[config.mk]
export PLATFORM = ihp-sg13g2
export DESIGN_NAME = note_sequencer
export DESIGN_NICKNAME = d
export VERILOG_FILES = /design/src/rtl/note_pkg.sv /design/src/rtl/note_sequencer_step_timer.sv /design/src/rtl/note_sequencer.sv
export SDC_FILE = /design/constraint.sdc
export NUM_CORES = 1
export LEC_CHECK = 0
export BUFFER_PORTS_ARGS = -buffer_cell sg13g2_buf_2
export CAP_MARGIN = 20
export CORE_MARGIN = 20
export CORE_UTILIZATION = 40
export DETAILED_ROUTE_END_ITERATION = 8
export SYNTH_ARGS = -nofsm -noshare
export SYNTH_HDL_FRONTEND = slang
export SYNTH_SLANG_ARGS = --single-unit
[constraint.sdc]
create_clock -name clock -period 1.1 [get_ports clock]
set_clock_uncertainty 0.05 [all_clocks]
set_input_delay 0.22 -clock clock [delete_from_list [all_inputs] [get_ports clock]]
set_output_delay 0.22 -clock clock [all_outputs]
set_load 0.05 [all_outputs]
[src/rtl/note_pkg.sv]
// Shared key codes, FSM state type and default timing for the note_sequencer chart player.
package note_pkg;

  localparam logic [1:0] KEY_CLR = 2'b00;
  localparam logic [1:0] KEY_DO  = 2'b01;
  localparam logic [1:0] KEY_RE  = 2'b10;
  localparam logic [1:0] KEY_MI  = 2'b11;

  localparam int DEF_CHART_LEN      = 64;
  localparam int DEF_TICKS_PER_STEP = 25;  // 25 x 0.02 s = 0.5 s per step
  localparam int DEF_HOLD_TICKS     = 10;

  typedef enum logic [2:0] {
    IDLE,
    PRIME,
    WAIT_TICK,
    HOLD,
    GAP,
    DONE
  } seq_state_t;

  function automatic logic [7:0] next_step(input logic [7:0] idx, input logic [7:0] last);
    return (idx == last) ? 8'd0 : idx + 8'd1;
  endfunction

endpackage

[src/rtl/note_sequencer_step_timer.sv]
// Per-step tick counter: counts unpaused 0.02 s ticks and flags the hold and step boundaries.
module step_timer
  import note_pkg::*;
#(
  parameter int TICKS_PER_STEP = DEF_TICKS_PER_STEP,
  parameter int HOLD_TICKS     = DEF_HOLD_TICKS
) (
  input  logic clock,
  input  logic reset,
  input  logic tick002,
  input  logic pause,
  input  logic clear,
  output logic tick_en,
  output logic hold_end,
  output logic step_end
);

  localparam int CNT_W = $clog2(TICKS_PER_STEP);
  localparam logic [CNT_W-1:0] HOLD_LAST = CNT_W'(HOLD_TICKS - 1);
  localparam logic [CNT_W-1:0] STEP_LAST = CNT_W'(TICKS_PER_STEP - 1);

  logic [CNT_W-1:0] tick_cnt;

  assign tick_en  = tick002 & ~pause;
  assign hold_end = tick_en && (tick_cnt == HOLD_LAST);
  assign step_end = tick_en && (tick_cnt == STEP_LAST);

  // The step boundary restarts the count, so it never passes TICKS_PER_STEP-1.
  always_ff @(posedge clock or posedge reset) begin
    if (reset) begin
      tick_cnt <= '0;
    end else if (clear) begin
      tick_cnt <= '0;
    end else if (tick_en) begin
      tick_cnt <= step_end ? '0 : tick_cnt + CNT_W'(1);
    end
  end

endmodule

[src/rtl/note_sequencer.sv]
// Chart player: walks a note ROM and emits held-key / clear-code lane commands per step.
// Build option: NOTE_SEQ_LOOP_EN makes playback wrap to step 0 instead of ending in DONE.
//
// state     | meaning
// IDLE      | stopped, display cleared (wren=1)
// PRIME     | one cycle, latch step-0 note from ROM
// WAIT_TICK | armed, first unpaused tick starts step 0
// HOLD      | note code driven on key_address
// GAP       | clear code driven, next note prefetched
// DONE      | chart finished, display cleared, done=1
module note_sequencer
  import note_pkg::*;
#(
  parameter int CHART_LEN      = DEF_CHART_LEN,
  parameter int TICKS_PER_STEP = DEF_TICKS_PER_STEP,
  parameter int HOLD_TICKS     = DEF_HOLD_TICKS
) (
  input  logic       clock,
  input  logic       reset,
  input  logic       tick002,
  input  logic       start,
  input  logic       stop,
  input  logic       pause,
  output logic [7:0] chart_addr,
  input  logic [1:0] chart_data,
  output logic [1:0] key_address,
  output logic       wren,
  output logic       playing,
  output logic       done,
  output logic [7:0] step_index
);

`ifdef NOTE_SEQ_LOOP_EN
  localparam bit LOOP_EN = 1'b1;
`else
  localparam bit LOOP_EN = 1'b0;
`endif

  localparam logic [7:0] LAST_STEP = 8'(CHART_LEN - 1);

  seq_state_t state;
  logic [1:0] next_note;
  logic       tick_en;
  logic       hold_end;
  logic       step_end;
  logic       timer_clear;

  assign timer_clear = (state != HOLD) && (state != GAP);

  step_timer #(
    .TICKS_PER_STEP(TICKS_PER_STEP),
    .HOLD_TICKS    (HOLD_TICKS)
  ) u_step_timer (
    .clock   (clock),
    .reset   (reset),
    .tick002 (tick002),
    .pause   (pause),
    .clear   (timer_clear),
    .tick_en (tick_en),
    .hold_end(hold_end),
    .step_end(step_end)
  );

  always_ff @(posedge clock or posedge reset) begin
    if (reset) begin
      state       <= IDLE;
      next_note   <= KEY_CLR;
      key_address <= KEY_CLR;
      wren        <= 1'b1;
      playing     <= 1'b0;
      done        <= 1'b0;
      step_index  <= 8'd0;
      chart_addr  <= 8'd0;
    end else if (stop) begin
      state       <= IDLE;
      next_note   <= KEY_CLR;
      key_address <= KEY_CLR;
      wren        <= 1'b1;
      playing     <= 1'b0;
      done        <= 1'b0;
      step_index  <= 8'd0;
      chart_addr  <= 8'd0;
    end else begin
      case (state)
        IDLE, DONE: begin
          if (start) begin
            state       <= PRIME;
            key_address <= KEY_CLR;
            wren        <= 1'b0;
            playing     <= 1'b1;
            done        <= 1'b0;
            step_index  <= 8'd0;
            chart_addr  <= 8'd0;
          end
        end
        PRIME: begin
          if (!pause) begin
            next_note <= chart_data;
            state     <= WAIT_TICK;
          end
        end
        WAIT_TICK: begin
          if (tick_en) begin
            state       <= HOLD;
            key_address <= next_note;
          end
        end
        HOLD: begin
          if (hold_end) begin
            state       <= GAP;
            key_address <= KEY_CLR;
            chart_addr  <= next_step(step_index, LAST_STEP);
          end
        end
        GAP: begin
          // Resampled every GAP cycle so the prefetch settles well before the step tick.
          next_note <= chart_data;
          if (step_end) begin
            if (step_index == LAST_STEP && !LOOP_EN) begin
              state       <= DONE;
              key_address <= KEY_CLR;
              wren        <= 1'b1;
              playing     <= 1'b0;
              done        <= 1'b1;
            end else begin
              state       <= HOLD;
              key_address <= next_note;
              step_index  <= next_step(step_index, LAST_STEP);
            end
          end
        end
        default: begin
          state <= IDLE;
        end
      endcase
    end
  end

endmodule

Word-level counts from Yosys, hierarchy flattened
Index checks and enable logic that the tools add are counted.
- muxes and demuxes: 41
- bitwise gates (word level): 2
- reductions and logical operators: 16
- equality and inequality tests: 17
- add/subtract/negate cells: 2
- operators by type and width (cell ; count):
    8-bit two-way mux ; 7
    8-bit case mux with 2 select lines ; 2
    3-bit two-way mux ; 7
    3-bit inequality test (second input constant) ; 6
    2-bit two-way mux ; 8
    5-bit two-way mux ; 3
    3-bit case mux with 5 select lines ; 1
    5-bit AND reduction ; 2
    1-bit two-way mux ; 9
    3-bit by 2-bit inequality test with 1-bit output (second input constant) ; 3
    3-bit nonzero test ; 3
    8-bit by 1-bit adder with 8-bit output (second input constant) ; 1
    8-bit by 6-bit == test with 1-bit output (second input constant) ; 1
    2-bit case mux with 4 select lines ; 1
    4-bit AND reduction ; 2
    3-bit by 2-bit == test with 1-bit output (second input constant) ; 2
    3-bit == test (second input constant) ; 2
    5-bit by 1-bit adder with 5-bit output (second input constant) ; 1
    5-bit by 4-bit == test with 1-bit output (second input constant) ; 1
    5-bit == test (second input constant) ; 1
    5-bit nonzero test ; 1
    1-bit case mux with 2 select lines ; 2
    2-bit case mux with 2 select lines ; 1
    3-bit by 1-bit == test with 1-bit output (second input constant) ; 1
    other kinds (8) ; 10
- flip-flop bits (word level): 31
- logic and storage cells: 87
- input port bits: 8
- output and inout bits: 21

Depth between registers and ports, before layout
Gate-level depths: netlist of the first run.
- depth after elaboration: 6
- mapped depth: 7
- mapped depth without buffers: 5

By module
Synthesis of the first run repeated with hierarchy kept, for this count alone.
- cell total of the unflattened synthesis: 209
- area, all modules: 3305.8 um^2
- modules (own cells, without submodules) (module ; instances ; area an instance (um^2) ; cells each ; seq. area each (um^2)):
    note_sequencer ; 1 ; 2781.4 ; 178 ; 1273.7
    step_timer ; 1 ; 524.4 ; 31 ; 244.9

Worst setup path after synthesis of the first run
No wires, ideal clock.
- path type: register to register
- from: register step_index[0]
- to: register step_index[0]
- clock period less this slack: 1.307 ns
- required time: 0.930 ns
- stages on the path, launching flop included: 8
- setup slack: -0.207 ns
- buffers on the path: 2
- setup time: 0.120 ns
- arrival: 1.137 ns
- cells stage by stage: dfrbpq_1 > and3_1 > buf_2 > and4_1 > or3_1 > buf_2 > nor2_1 > a21o_1
- word-level cells in the longest chain between the ends: 5
- elaborated cells on any way between the ends: 8
- those cells by class: add/sub: 1; eq/ne: 2; mux: 4; reduce/logical: 1
- RTL lines (what ; RTL line ; source):
    start: declaration ; note_sequencer.sv:30 ; output logic [7:0] step_index
    start signal: assignment ; note_sequencer.sv:128 ; step_index <= next_step(step_index, LAST_STEP);
    8-bit by 1-bit adder with 8-bit output ; note_pkg.sv:23 ; return (idx == last) ? 8'd0 : idx + 8'd1;
    8-bit two-way mux ; note_sequencer.sv:119 ; if (step_index == LAST_STEP && !LOOP_EN) begin
    8-bit two-way mux ; note_sequencer.sv:118 ; if (step_end) begin
    8-bit case mux with 2 select lines ; note_sequencer.sv:84 ; case (state)
    8-bit two-way mux ; note_sequencer.sv:74 ; end else if (stop) begin
Parallel ways exist; a longest one is shown, timed or not. The select of a mux whose other input is x is not followed.
A chain may end at the register's enable or synchronous reset.

Final worst setup path of the first run
- from: register u_step_timer.tick_cnt[4]
- to: register step_index[0]
- word-level cells in the longest chain between the ends: 4
- RTL lines (what ; RTL line ; source):
    start: declaration ; note_sequencer_step_timer.sv:22 ; logic [CNT_W-1:0] tick_cnt;
    start signal: assignment ; note_sequencer_step_timer.sv:35 ; tick_cnt <= step_end ? '0 : tick_cnt + CNT_W'(1);
    5-bit == test ; note_sequencer_step_timer.sv:26 ; assign step_end = tick_en && (tick_cnt == STEP_LAST);
    1-bit logical AND ; note_sequencer_step_timer.sv:26 ;
    3-bit by 2-bit inequality test with 1-bit output (no line) ; - ;
    4-bit AND reduction (no line) ; - ;
No other way between the ends.

==> flow_summary.toml, run 1 <==
[detailed_routing]
vias = 1687
wl_per_cell_um = 21.9
wl_mm = 6.45
routedLengthmetal2_mm = 3.52
route.metal4.wl_um = 304
drc_errors = 0
vias_per_cell = 5.74
drtAntennaViolNets = 0
drt_iter0_markers = 105
wl_metal3_mm = 2.62
firstDrtPassIters = 6

[synth]
ys.flop_type = "dfrbpq_1"
synth_compound_area_share_pct = 17.6
synth_fp_nets = 203
syn_area_um2 = 3140
synth_warnings = 1
synth_seq_area_share_pct = 48.4
synth-seq-cells = 31
synth.distinct_cells = 31
muxShareOfSynthArea_pct = 2.31
avgSynthCellArea_um2 = 16.1
synthCells = 195
yosys.area_share.simple_pct = 24.8
synth_xor_area_share_pct = 2.78
synth_comb_area_leader = "simple AND/OR/NAND/NOR gates"

[global_routing]
antenna_found_initial = 0
grt_max_degree = 9
grt_pass1_wl_mm = 10.2
grt_util_all_layers_pct = 5.62
grt_overflow = 0
grt_pass1_vias = 1706

[setup_path]
critPathMaxFanout = 5
critPathRequiredTime_ns = 1.15
cpMaxStageDelayCell = "or3_1"
path_cells = "nor2b_2 > nand4_1 > buf_4 > or3_1 > buf_8 > nor2_1 > a21o_1"
path_class = "reg -> reg"
cp_num_buf_inv = 2
crit_family = "simple AND/OR/NAND/NOR gates"
cpPeakStageDelay_ns = 0.21
critPathLaunchType = "flip-flop"
arrival_ns = 1.20
cp-end-kind = "flip-flop"

[cells_and_area]
area_growth_pct = 32.9
final_common_cell = "buf_1"
drive_gt1_share_pct = 27.9
final_cell_mix = "buf_1 (53), buf_2 (33), dfrbpq_1 (22)"
num_antenna_cells = 0
num-nets-final = 297
stdcell_count = 294

[clock_tree]
cts.sinks = 31
clock_latency_ns = 0.22
cts-root-buf = "buf_4"
numCtsBuffers = 9
cts_max_path_buffers = 2
htree_levels = 3
path_clk_slew_ns = 0.04
cts_hold_buf = 0
cts_tree = "built"

[floorplan]
die_w_um = 129
io_pins = 29
core_um2 = 7340
die_h_um = 129
taps = 0
rows = 22
die-area_um2 = 16500
initial_core_util_pct = 42.7

[pwr]
powerDensity_nw_per_um2 = 824
ir_drop_uv = 6500
total_power_w = 0.00343
p_leak_nw = 219

[timing]
setup_viol = 21
fin_ws_ns = -0.0498
drv_fanout = 0
fmax_mhz = 870
drv_slew = 0
holdWs_ns = 0.136
worst_pin_slew_ns = 0.245
fin_crit_sh_pct = 105
relSlewSlack_pct = 90.2
tns_ns = -0.650
hold_viol_final = 0
period_needed_ns = 1.15
rsz0062_at_grt = "yes"

[status]
outcome = "finished with violations"
violations = "setup timing"

[hold_path]
hold_path.class = "in -> reg"

[placed_design]
dp_hpwl_mm = 4.71
placed_cells = 267
io_buffers = 28
place_congestion = 0.488

[run]
cap_violations = 0
-- state kept, by name (all words and copies together), names as in the netlist --
signal and flops:
done 1, chart_addr 8, step_index 8, playing 1, next_note 2, key_address 2, state 3, wren 1
u_step_timer.tick_cnt 5
-- per-layer routing --
layer | vias to the layer above | part of all wire [%] | track usage (%)
Metal2 | 722 | 55 | 14.6
Metal5 | - | 0 | 0
Metal3 | 72 | 41 | 8.54
Metal1 | 893 | - | -
Metal4 | 0 | 4.7 | 0.116
-- worst paths after layout --
check	start	to	slack, ns	cells past startpoint
min reg2reg	done$_DFFE_PP0P_	done$_DFFE_PP0P_	0.25	2
max reg2reg	u_step_timer.tick_cnt[4]$_DFFE_PP0P_	step_index[0]$_DFFE_PP0P_	-0.05	7
min	chart_data[1]	next_note[1]$_DFFE_PP0P_	0.14	3
max	u_step_timer.tick_cnt[4]$_DFFE_PP0P_	step_index[0]$_DFFE_PP0P_	-0.05	7
max in group asynchronous	reset	next_note[0]$_DFFE_PP0P_	0.47	3
min in group asynchronous	reset	playing$_DFFE_PP0P_	0.35	2
-- repair_timing --
action	in CTS	in global routing
setup buffers	10	2
endpoints found under the setup margin	22	28
pin swaps	15	13
gates resized for setup	7	19
-- area by class of cell --
type	instances	area [um2]
multi-input combinational	148	1560
clock buffer	15	174
fill	422	3180
inverter	8	43.5
clock inverter	1	5.44
timing repair buffer	91	846
sequential	31	1530
-- cell usage after synthesis (2+ instances only) --
master | count | share of area (%)
dfrbpq_1 | 31 | 48
a21o_1 | 19 | 7.7
a21oi_1 | 17 | 4.9
nand2_1 | 17 | 3.9
nor2_1 | 15 | 3.5
o21ai_1 | 12 | 3.5
nand2b_1 | 11 | 3.2
inv_1 | 8 | 1.4
nand4_1 | 7 | 2.4
and2_1 | 6 | 1.7
nor2b_1 | 6 | 1.7
nand3_1 | 5 | 1.4
xor2_1 | 5 | 2.3
buf_2 | 4 | 1.2
mux2_1 | 4 | 2.3
nor3_1 | 4 | 1.2
or2_1 | 4 | 1.2
a22oi_1 | 3 | 1.0
buf_4 | 3 | 1.4
and3_1 | 2 | 0.81
nand3b_1 | 2 | 0.81
-- worst min-delay path: stages --
cell	delay [ns]
buf_2	0.06
nand2_1	0.04
o21ai_1	0.06
-- metrics by stage --
step           setup WS, ns  instance area (um2)  utilization, %
6_report            -0.0498                 4170            56.7
4_1_cts             -0.0478                 4060            55.3
3_3_place_gp        -0.0920                 3780            51.5
3_5_place_dp         -0.125                 3780            51.5
2_1_floorplan       -0.0688                 3180               -
5_1_grt              -0.122                 4170            56.7
-- power by group --
| group | internal [W] | switching, W |
|---|---|---|
| Clock | 0.000363 | 0.000288 |
| Combinational | 0.000473 | 0.000547 |
| Sequential | 0.00169 | 0.0000746 |
| Total | 0.00252 | 0.000910 |
-- cells by family after synthesis --
kind of cell,count (synthesis)
muxes,4
buffers and inverters,16
DFF,31
and+or+nand+nor,86
xor gates and xnor gates,6
AOI/OAI and AO/OA,52
No activity file was read; power rests on OpenSTA's default activity.
==> run 2: changes to the inputs <==
--- a/config.mk
+++ b/config.mk
@@ -7,9 +7,12 @@
 export LEC_CHECK = 0
 export BUFFER_PORTS_ARGS = -buffer_cell sg13g2_buf_2
 export CAP_MARGIN = 20
+export CELL_PAD_IN_SITES_DETAIL_PLACEMENT = 1
+export CELL_PAD_IN_SITES_GLOBAL_PLACEMENT = 2
 export CORE_MARGIN = 20
-export CORE_UTILIZATION = 40
+export CORE_UTILIZATION = 34
 export DETAILED_ROUTE_END_ITERATION = 8
+export PLACE_DENSITY_LB_ADDON = 0.1
 export SYNTH_ARGS = -nofsm -noshare
 export SYNTH_HDL_FRONTEND = slang
 export SYNTH_SLANG_ARGS = --single-unit
==> run 2 against run 1 <==
The run still ends with setup timing unresolved. Clock power is essentially flat. Via count grew 2.1%. Register-to-register slack gained 0.02 ns. Setup slack better by 0.017 ns. Design area rose by 0.70%. Critical path depth down 2. Combinational power increased by 4%. Maximum frequency up 1.5%. Utilization is 8.3 points lower. Critical endpoint is now state[0]$_DFFE_PP0P_. Largest cell class unchanged.
==> flow_summary.toml, run 2 (same netlist as run 1, synthesis figures left out) <==
[status]
outcome = "finished with violations"
violations = "setup timing"

[pwr]
powerDensity_nw_per_um2 = 826
ir_drop_uv = 8700
clkPwrFrac_pct = 18.7
p_sw_w = 0.000935
swShare_pct = 27.0
internal-power_w = 0.00253
power_frac_comb_pct = 30.6
power_frac_seq_pct = 50.7
p_leak_nw = 272

[setup_path]
cpMaxStageDelayCell = "dfrbpq_2"
critPathLaunchType = "flip-flop"
critPathMaxFanout = 4
rr_worst_depth = 5
path_cells = "nor2b_2 > nand4_1 > a21oi_2 > and3_2 > mux2_1"
crit_cells = 5
path_class = "reg -> reg"
cpPeakStageDelay_ns = 0.20
cp_num_buf_inv = 0
arrival_ns = 1.19
critPathRequiredTime_ns = 1.16
crit_family = "simple AND/OR/NAND/NOR gates"
cp-end-kind = "flip-flop"

[timing]
tns_ns = -0.261
period_needed_ns = 1.13
worst_pin_slew_ns = 0.226
relSlewSlack_pct = 91.0
fmax_mhz = 883
fin_ws_ns = -0.0329
hold_viol_final = 0
holdWs_ns = 0.119
drv_fanout = 0
setup_viol = 16
rsz0062_at_grt = "yes"
fin_crit_sh_pct = 103
drv_slew = 0

[cells_and_area]
multi_input_area_um2 = 1610
area_growth_pct = 33.8
final_common_cell = "buf_1"
reg.largest.list = "chart_addr x8, step_index x8, u_step_timer.tick_cnt x5"
fill_cells = 610
fin_util_pct = 48.4
drive_gt1_share_pct = 30.1
fin_area_um2 = 4200
seq_area_um2 = 1530
num_antenna_cells = 0
final_cell_mix = "buf_1 (61), buf_2 (34), dfrbpq_1 (23)"
num-nets-final = 302

[clock_tree]
cts_tree = "built"
path_clk_slew_ns = 0.04
cts_hold_buf = 0
cts-root-buf = "buf_4"
htree_levels = 3
cts.sinks = 31
numCtsBuffers = 9
clock_latency_ns = 0.22
cts_max_path_buffers = 2

[global_routing]
antenna_found_initial = 0
grt_pass1_vias = 1829
grt_util_all_layers_pct = 5.69
grt_pass1_wl_mm = 11.4
grt_max_degree = 9
grt_overflow = 0

[detailed_routing]
vias = 1723
drtAntennaViolNets = 0
wl_metal3_mm = 3.14
vias_per_cell = 5.76
drc_errors = 0
firstDrtPassIters = 4
drt_iter0_markers = 71
routedLengthmetal2_mm = 4.02
wl_mm = 7.29
wl_per_cell_um = 24.4
route.metal4.wl_um = 129

[floorplan]
initial_core_util_pct = 36.2
io_pins = 29
die-area_um2 = 18500
die_w_um = 136
taps = 0
core_um2 = 8670
rows = 24
die_h_um = 136

[run]
cap_violations = 0

[placed_design]
dp_hpwl_mm = 5.48
io_buffers = 28
place_area_um2 = 3770
place_congestion = 0.489

[hold_path]
hold_path.class = "in -> reg"
min_path_cells = 3
==> run 2: worst reg2reg max path, stage by stage, from the launching register on <==
cell and delay (ns):
dfrbpq_2 0.20, nor2b_2 0.10, nand4_1 0.16, a21oi_2 0.15, and3_2 0.19, mux2_1 0.17
==> run 2: what timing repair did <==
item	CTS	global route
endpoints found under the hold margin	0	0
endpoints found under the setup margin	24	30
resized for setup	18	16
pin swaps	8	19
cloned	0	0
setup buffers	7	7
==> run 2: path summary, 6_finish.rpt <==
kind,endpoint,slack (ns),from
setup / recovery,state[0]$_DFFE_PP0P_,-0.03,u_step_timer.tick_cnt[0]$_DFFE_PP0P_
max in group asynchronous,step_index[3]$_DFFE_PP0P_,0.42,reset
hold reg to reg,next_note[0]$_DFFE_PP0P_,0.24,next_note[0]$_DFFE_PP0P_
min in group asynchronous,step_index[0]$_DFFE_PP0P_,0.28,reset
setup reg to reg,state[0]$_DFFE_PP0P_,-0.03,u_step_timer.tick_cnt[0]$_DFFE_PP0P_
hold / removal,next_note[0]$_DFFE_PP0P_,0.12,chart_data[0]
==> run 2: layout make-up <==
| type | instances | area share [%] |
|---|---|---|
| Clock inverter | 1 | 0.130 |
| Inverter | 8 | 1.04 |
| Timing Repair Buffer | 96 | 19.7 |
| Clock buffer | 15 | 4.15 |
| Multi-Input combinational cell | 148 | 38.4 |
| Sequential cell | 31 | 36.5 |
==> run 2: routing by layer <==
| layer | up-vias | track usage [%] | share of wire, % |
|---|---|---|---|
| Metal3 | 22 | 8.60 | 43 |
| Metal1 | 910 | - | - |
| Metal2 | 791 | 14.8 | 55 |
| Metal5 | - | 0 | 0 |
| Metal4 | 0 | 0.0775 | 1.8 |
==> run 2: metrics by stage <==
stage	setup WS (ns)	cells	power [W]
4_1_cts	-0.0392	292	0.00342
6_report	-0.0329	299	0.00347
3_3_place_gp	-0.110	269	0.00266
2_1_floorplan	-0.0688	195	0.00234
3_5_place_dp	-0.161	269	0.00269
5_1_grt	-0.129	299	0.00366
==> run 2: power groups by stage <==
stage | Sequential (W) | Combinational, W | Clock [W]
after floorplan | 0.00177 | 0.000574 | 0
after global placement | 0.00176 | 0.000908 | 0
after detailed placement | 0.00176 | 0.000935 | 0
after CTS | 0.00175 | 0.00100 | 0.000674
after global routing | 0.00177 | 0.00116 | 0.000725
final | 0.00176 | 0.00106 | 0.000650
==> run 3: changes to the inputs <==
--- a/config.mk
+++ b/config.mk
@@ -9,10 +9,12 @@
 export CAP_MARGIN = 20
 export CELL_PAD_IN_SITES_DETAIL_PLACEMENT = 1
 export CELL_PAD_IN_SITES_GLOBAL_PLACEMENT = 2
+export CORE_ASPECT_RATIO = 0.9
 export CORE_MARGIN = 20
 export CORE_UTILIZATION = 34
 export DETAILED_ROUTE_END_ITERATION = 8
 export PLACE_DENSITY_LB_ADDON = 0.1
 export SYNTH_ARGS = -nofsm -noshare
 export SYNTH_HDL_FRONTEND = slang
+export SYNTH_HIERARCHICAL = 1
 export SYNTH_SLANG_ARGS = --single-unit
==> run 3 against run 2 <==
The run still ends with setup timing unresolved. Wire length is 15% higher. Final cell count is 11% higher. Critical path depth is 3 higher. First-iteration DRC count is 9.9% higher. Highest routed layer unchanged.
==> flow_summary.toml, run 3 <==
[status]
outcome = "finished with violations"
violations = "setup timing"

[global_routing]
grt_util_all_layers_pct = 6.23
antenna_found_initial = 0
grt_pass1_vias = 2064
grt_max_degree = 9
grt_overflow = 0
grt_pass1_wl_mm = 13.1

[pwr]
ir_drop_uv = 5460
p_leak_nw = 291
powerDensity_nw_per_um2 = 760

[cells_and_area]
fin_util_pct = 49.1
num-nets-final = 334
num_antenna_cells = 0
stdcell_count = 331
final_cell_mix = "buf_1 (70), buf_2 (36), o21ai_1 (24), dfrbpq_1 (24), buf_4 (15)"
drive_gt1_share_pct = 31.1
reg.largest.list = "chart_addr x8, step_index x8, u_step_timer/tick_cnt x5"
area_growth_pct = 39.6
final_common_cell = "buf_1"

[detailed_routing]
wl_per_cell_um = 25.4
drt_iter0_markers = 78
routedLengthmetal2_mm = 4.49
route.metal4.wl_um = 109
vias = 1887
drtAntennaViolNets = 0
firstDrtPassIters = 4
drc_errors = 0
vias_per_cell = 5.70
wl_metal3_mm = 3.79
wl_mm = 8.39

[synth]
synth_area_leaders = "dfrbpq_1 (46%), o21ai_1 (6.6%), nand2_1 (4.4%), nor2_1 (4.0%), xnor2_1 (3.1%)"
synth.distinct_cells = 36
synth-seq-cells = 31
synth_top_cell_area_share_pct = 45.9
synth_most_common_cell = "dfrbpq_1"
ys.flop_type = "dfrbpq_1"
synth_seq_area_share_pct = 45.9
synth_fp_nets = 217
synthCells = 209
synth.cells.most_frequent = "dfrbpq_1 (31), o21ai_1 (24), nand2_1 (20), nor2_1 (18), a21oi_1 (10)"
avgSynthCellArea_um2 = 15.8
syn_area_um2 = 3310
synth_warnings = 4
synth_top_area_cell = "dfrbpq_1"

[run]
cap_violations = 0

[clock_tree]
cts-root-buf = "buf_4"
cts.sinks = 31
numCtsBuffers = 9
cts_max_path_buffers = 2
clock_latency_ns = 0.23
path_clk_slew_ns = 0.04
cts_tree = "built"
htree_levels = 3

[placed_design]
io_buffers = 28
dp_hpwl_mm = 6.47
placed_cells = 305
place_congestion = 0.481

[timing]
setup_viol = 25
rsz0062_at_grt = "yes"
drv_slew = 0
period_needed_ns = 1.41
worst_pin_slew_ns = 0.255
fin_ws_ns = -0.315
drv_fanout = 0
fmax_mhz = 707
relSlewSlack_pct = 89.8
fin_crit_sh_pct = 129
hold_viol_final = 0

[setup_path]
r2r-start = "u_step_timer/tick_cnt[1]$_DFFE_PP0P_"
r2r_setup_slack_ns = -0.31
rr_worst_depth = 8
critPathMaxFanout = 3
critPathRequiredTime_ns = 1.16
critPathLaunchType = "flip-flop"
arrival_ns = 1.48
reg2reg_to = "key_address[0]$_DFFE_PP0P_"
path_class = "reg -> reg"
cp-end-kind = "flip-flop"

[floorplan]
die_w_um = 144
io_pins = 29
rows = 24
die_h_um = 134
core_um2 = 9410
initial_core_util_pct = 35.1
die-area_um2 = 19200
taps = 0

[hold_path]
hold_path.class = "in -> reg"
hold_path_end = "next_note[1]$_DFFE_PP0P_"
hold_path_startpoint = "chart_data[1]"
min_path_cells = 3
==> run 3: layer usage <==
layer   track usage, %  share of wire [%]
Metal3            10.6                 45
Metal2            14.7                 54
Metal5               0                  0
Metal4               0                1.3
==> run 3: cell families (layout without fill, tap and decap cells) <==
family | Yosys count | after routing | synth area share [%]
DFF | 31 | 31 | 45.9
xor gates and xnor gates | 10 | 10 | 4.39
buffers and inverters | 20 | 142 | 5.49
and+or+nand+nor | 96 | 96 | 26.9
muxes | 5 | 5 | 2.74
AOI/OAI and AO/OA | 47 | 47 | 14.5
==> run 3: worst max-delay path, cell delays in order (launching register included) <==
cell and delay, ns:
dfrbpq_1 0.18, nand2b_2 0.13, nor4_2 0.26, nor2_2 0.07, buf_1 0.08, or2_1 0.10, a221oi_1 0.16, a21oi_2 0.12
mux2_1 0.15
==> run 3: power breakdown <==
group	internal, W	switching (W)
Combinational	0.000602	0.000565
Clock	0.000363	0.000293
Sequential	0.00164	0.0000459
==> run 3: what timing repair did <==
action / 4_1_cts / 5_1_grt
setup buffers: 4 / 6
setup endpoints to repair: 29 / 29
hold buffers: 0 / 0
pin swaps: 21 / 11
resized for setup: 25 / 15
==> run 3: metrics by stage <==
stage          power, W  worst slack (ns)  hold slack [ns]  area (um2)  TNS, ns
3_3_place_gp    0.00255            -0.295            0.220        4150    -5.80
3_5_place_dp    0.00258            -0.404            0.225        4150    -7.59
5_1_grt         0.00368            -0.418            0.202        4620    -7.79
6_report        0.00351            -0.315            0.218        4620    -5.53
2_1_floorplan   0.00222            -0.215            0.248        3390    -3.41
4_1_cts         0.00340            -0.263            0.210        4480    -4.30
==> run 3: layout make-up <==
cell class / count / area, um2
clock buffers: 15 / 174
inverters: 10 / 59.9
multi-input cells: 158 / 1730
clock inverters: 1 / 5.44
flip-flops and latches: 31 / 1530
fillers: 676 / 4790
repair buffers: 116 / 1110
==> run 3: worst max-delay path by stage <==
stage	start	to	cells past startpoint
floorplan	pause	state[1]$_DFFE_PP0P_	9
global placement	pause	state[2]$_DFFE_PP0P_	10
detailed placement	pause	state[0]$_DFFE_PP0P_	10
CTS	u_step_timer/tick_cnt[1]$_DFFE_PP0P_	state[1]$_DFFE_PP0P_	9
global route	u_step_timer/tick_cnt[1]$_DFFE_PP0P_	state[1]$_DFFE_PP0P_	9
finish	u_step_timer/tick_cnt[1]$_DFFE_PP0P_	key_address[0]$_DFFE_PP0P_	8
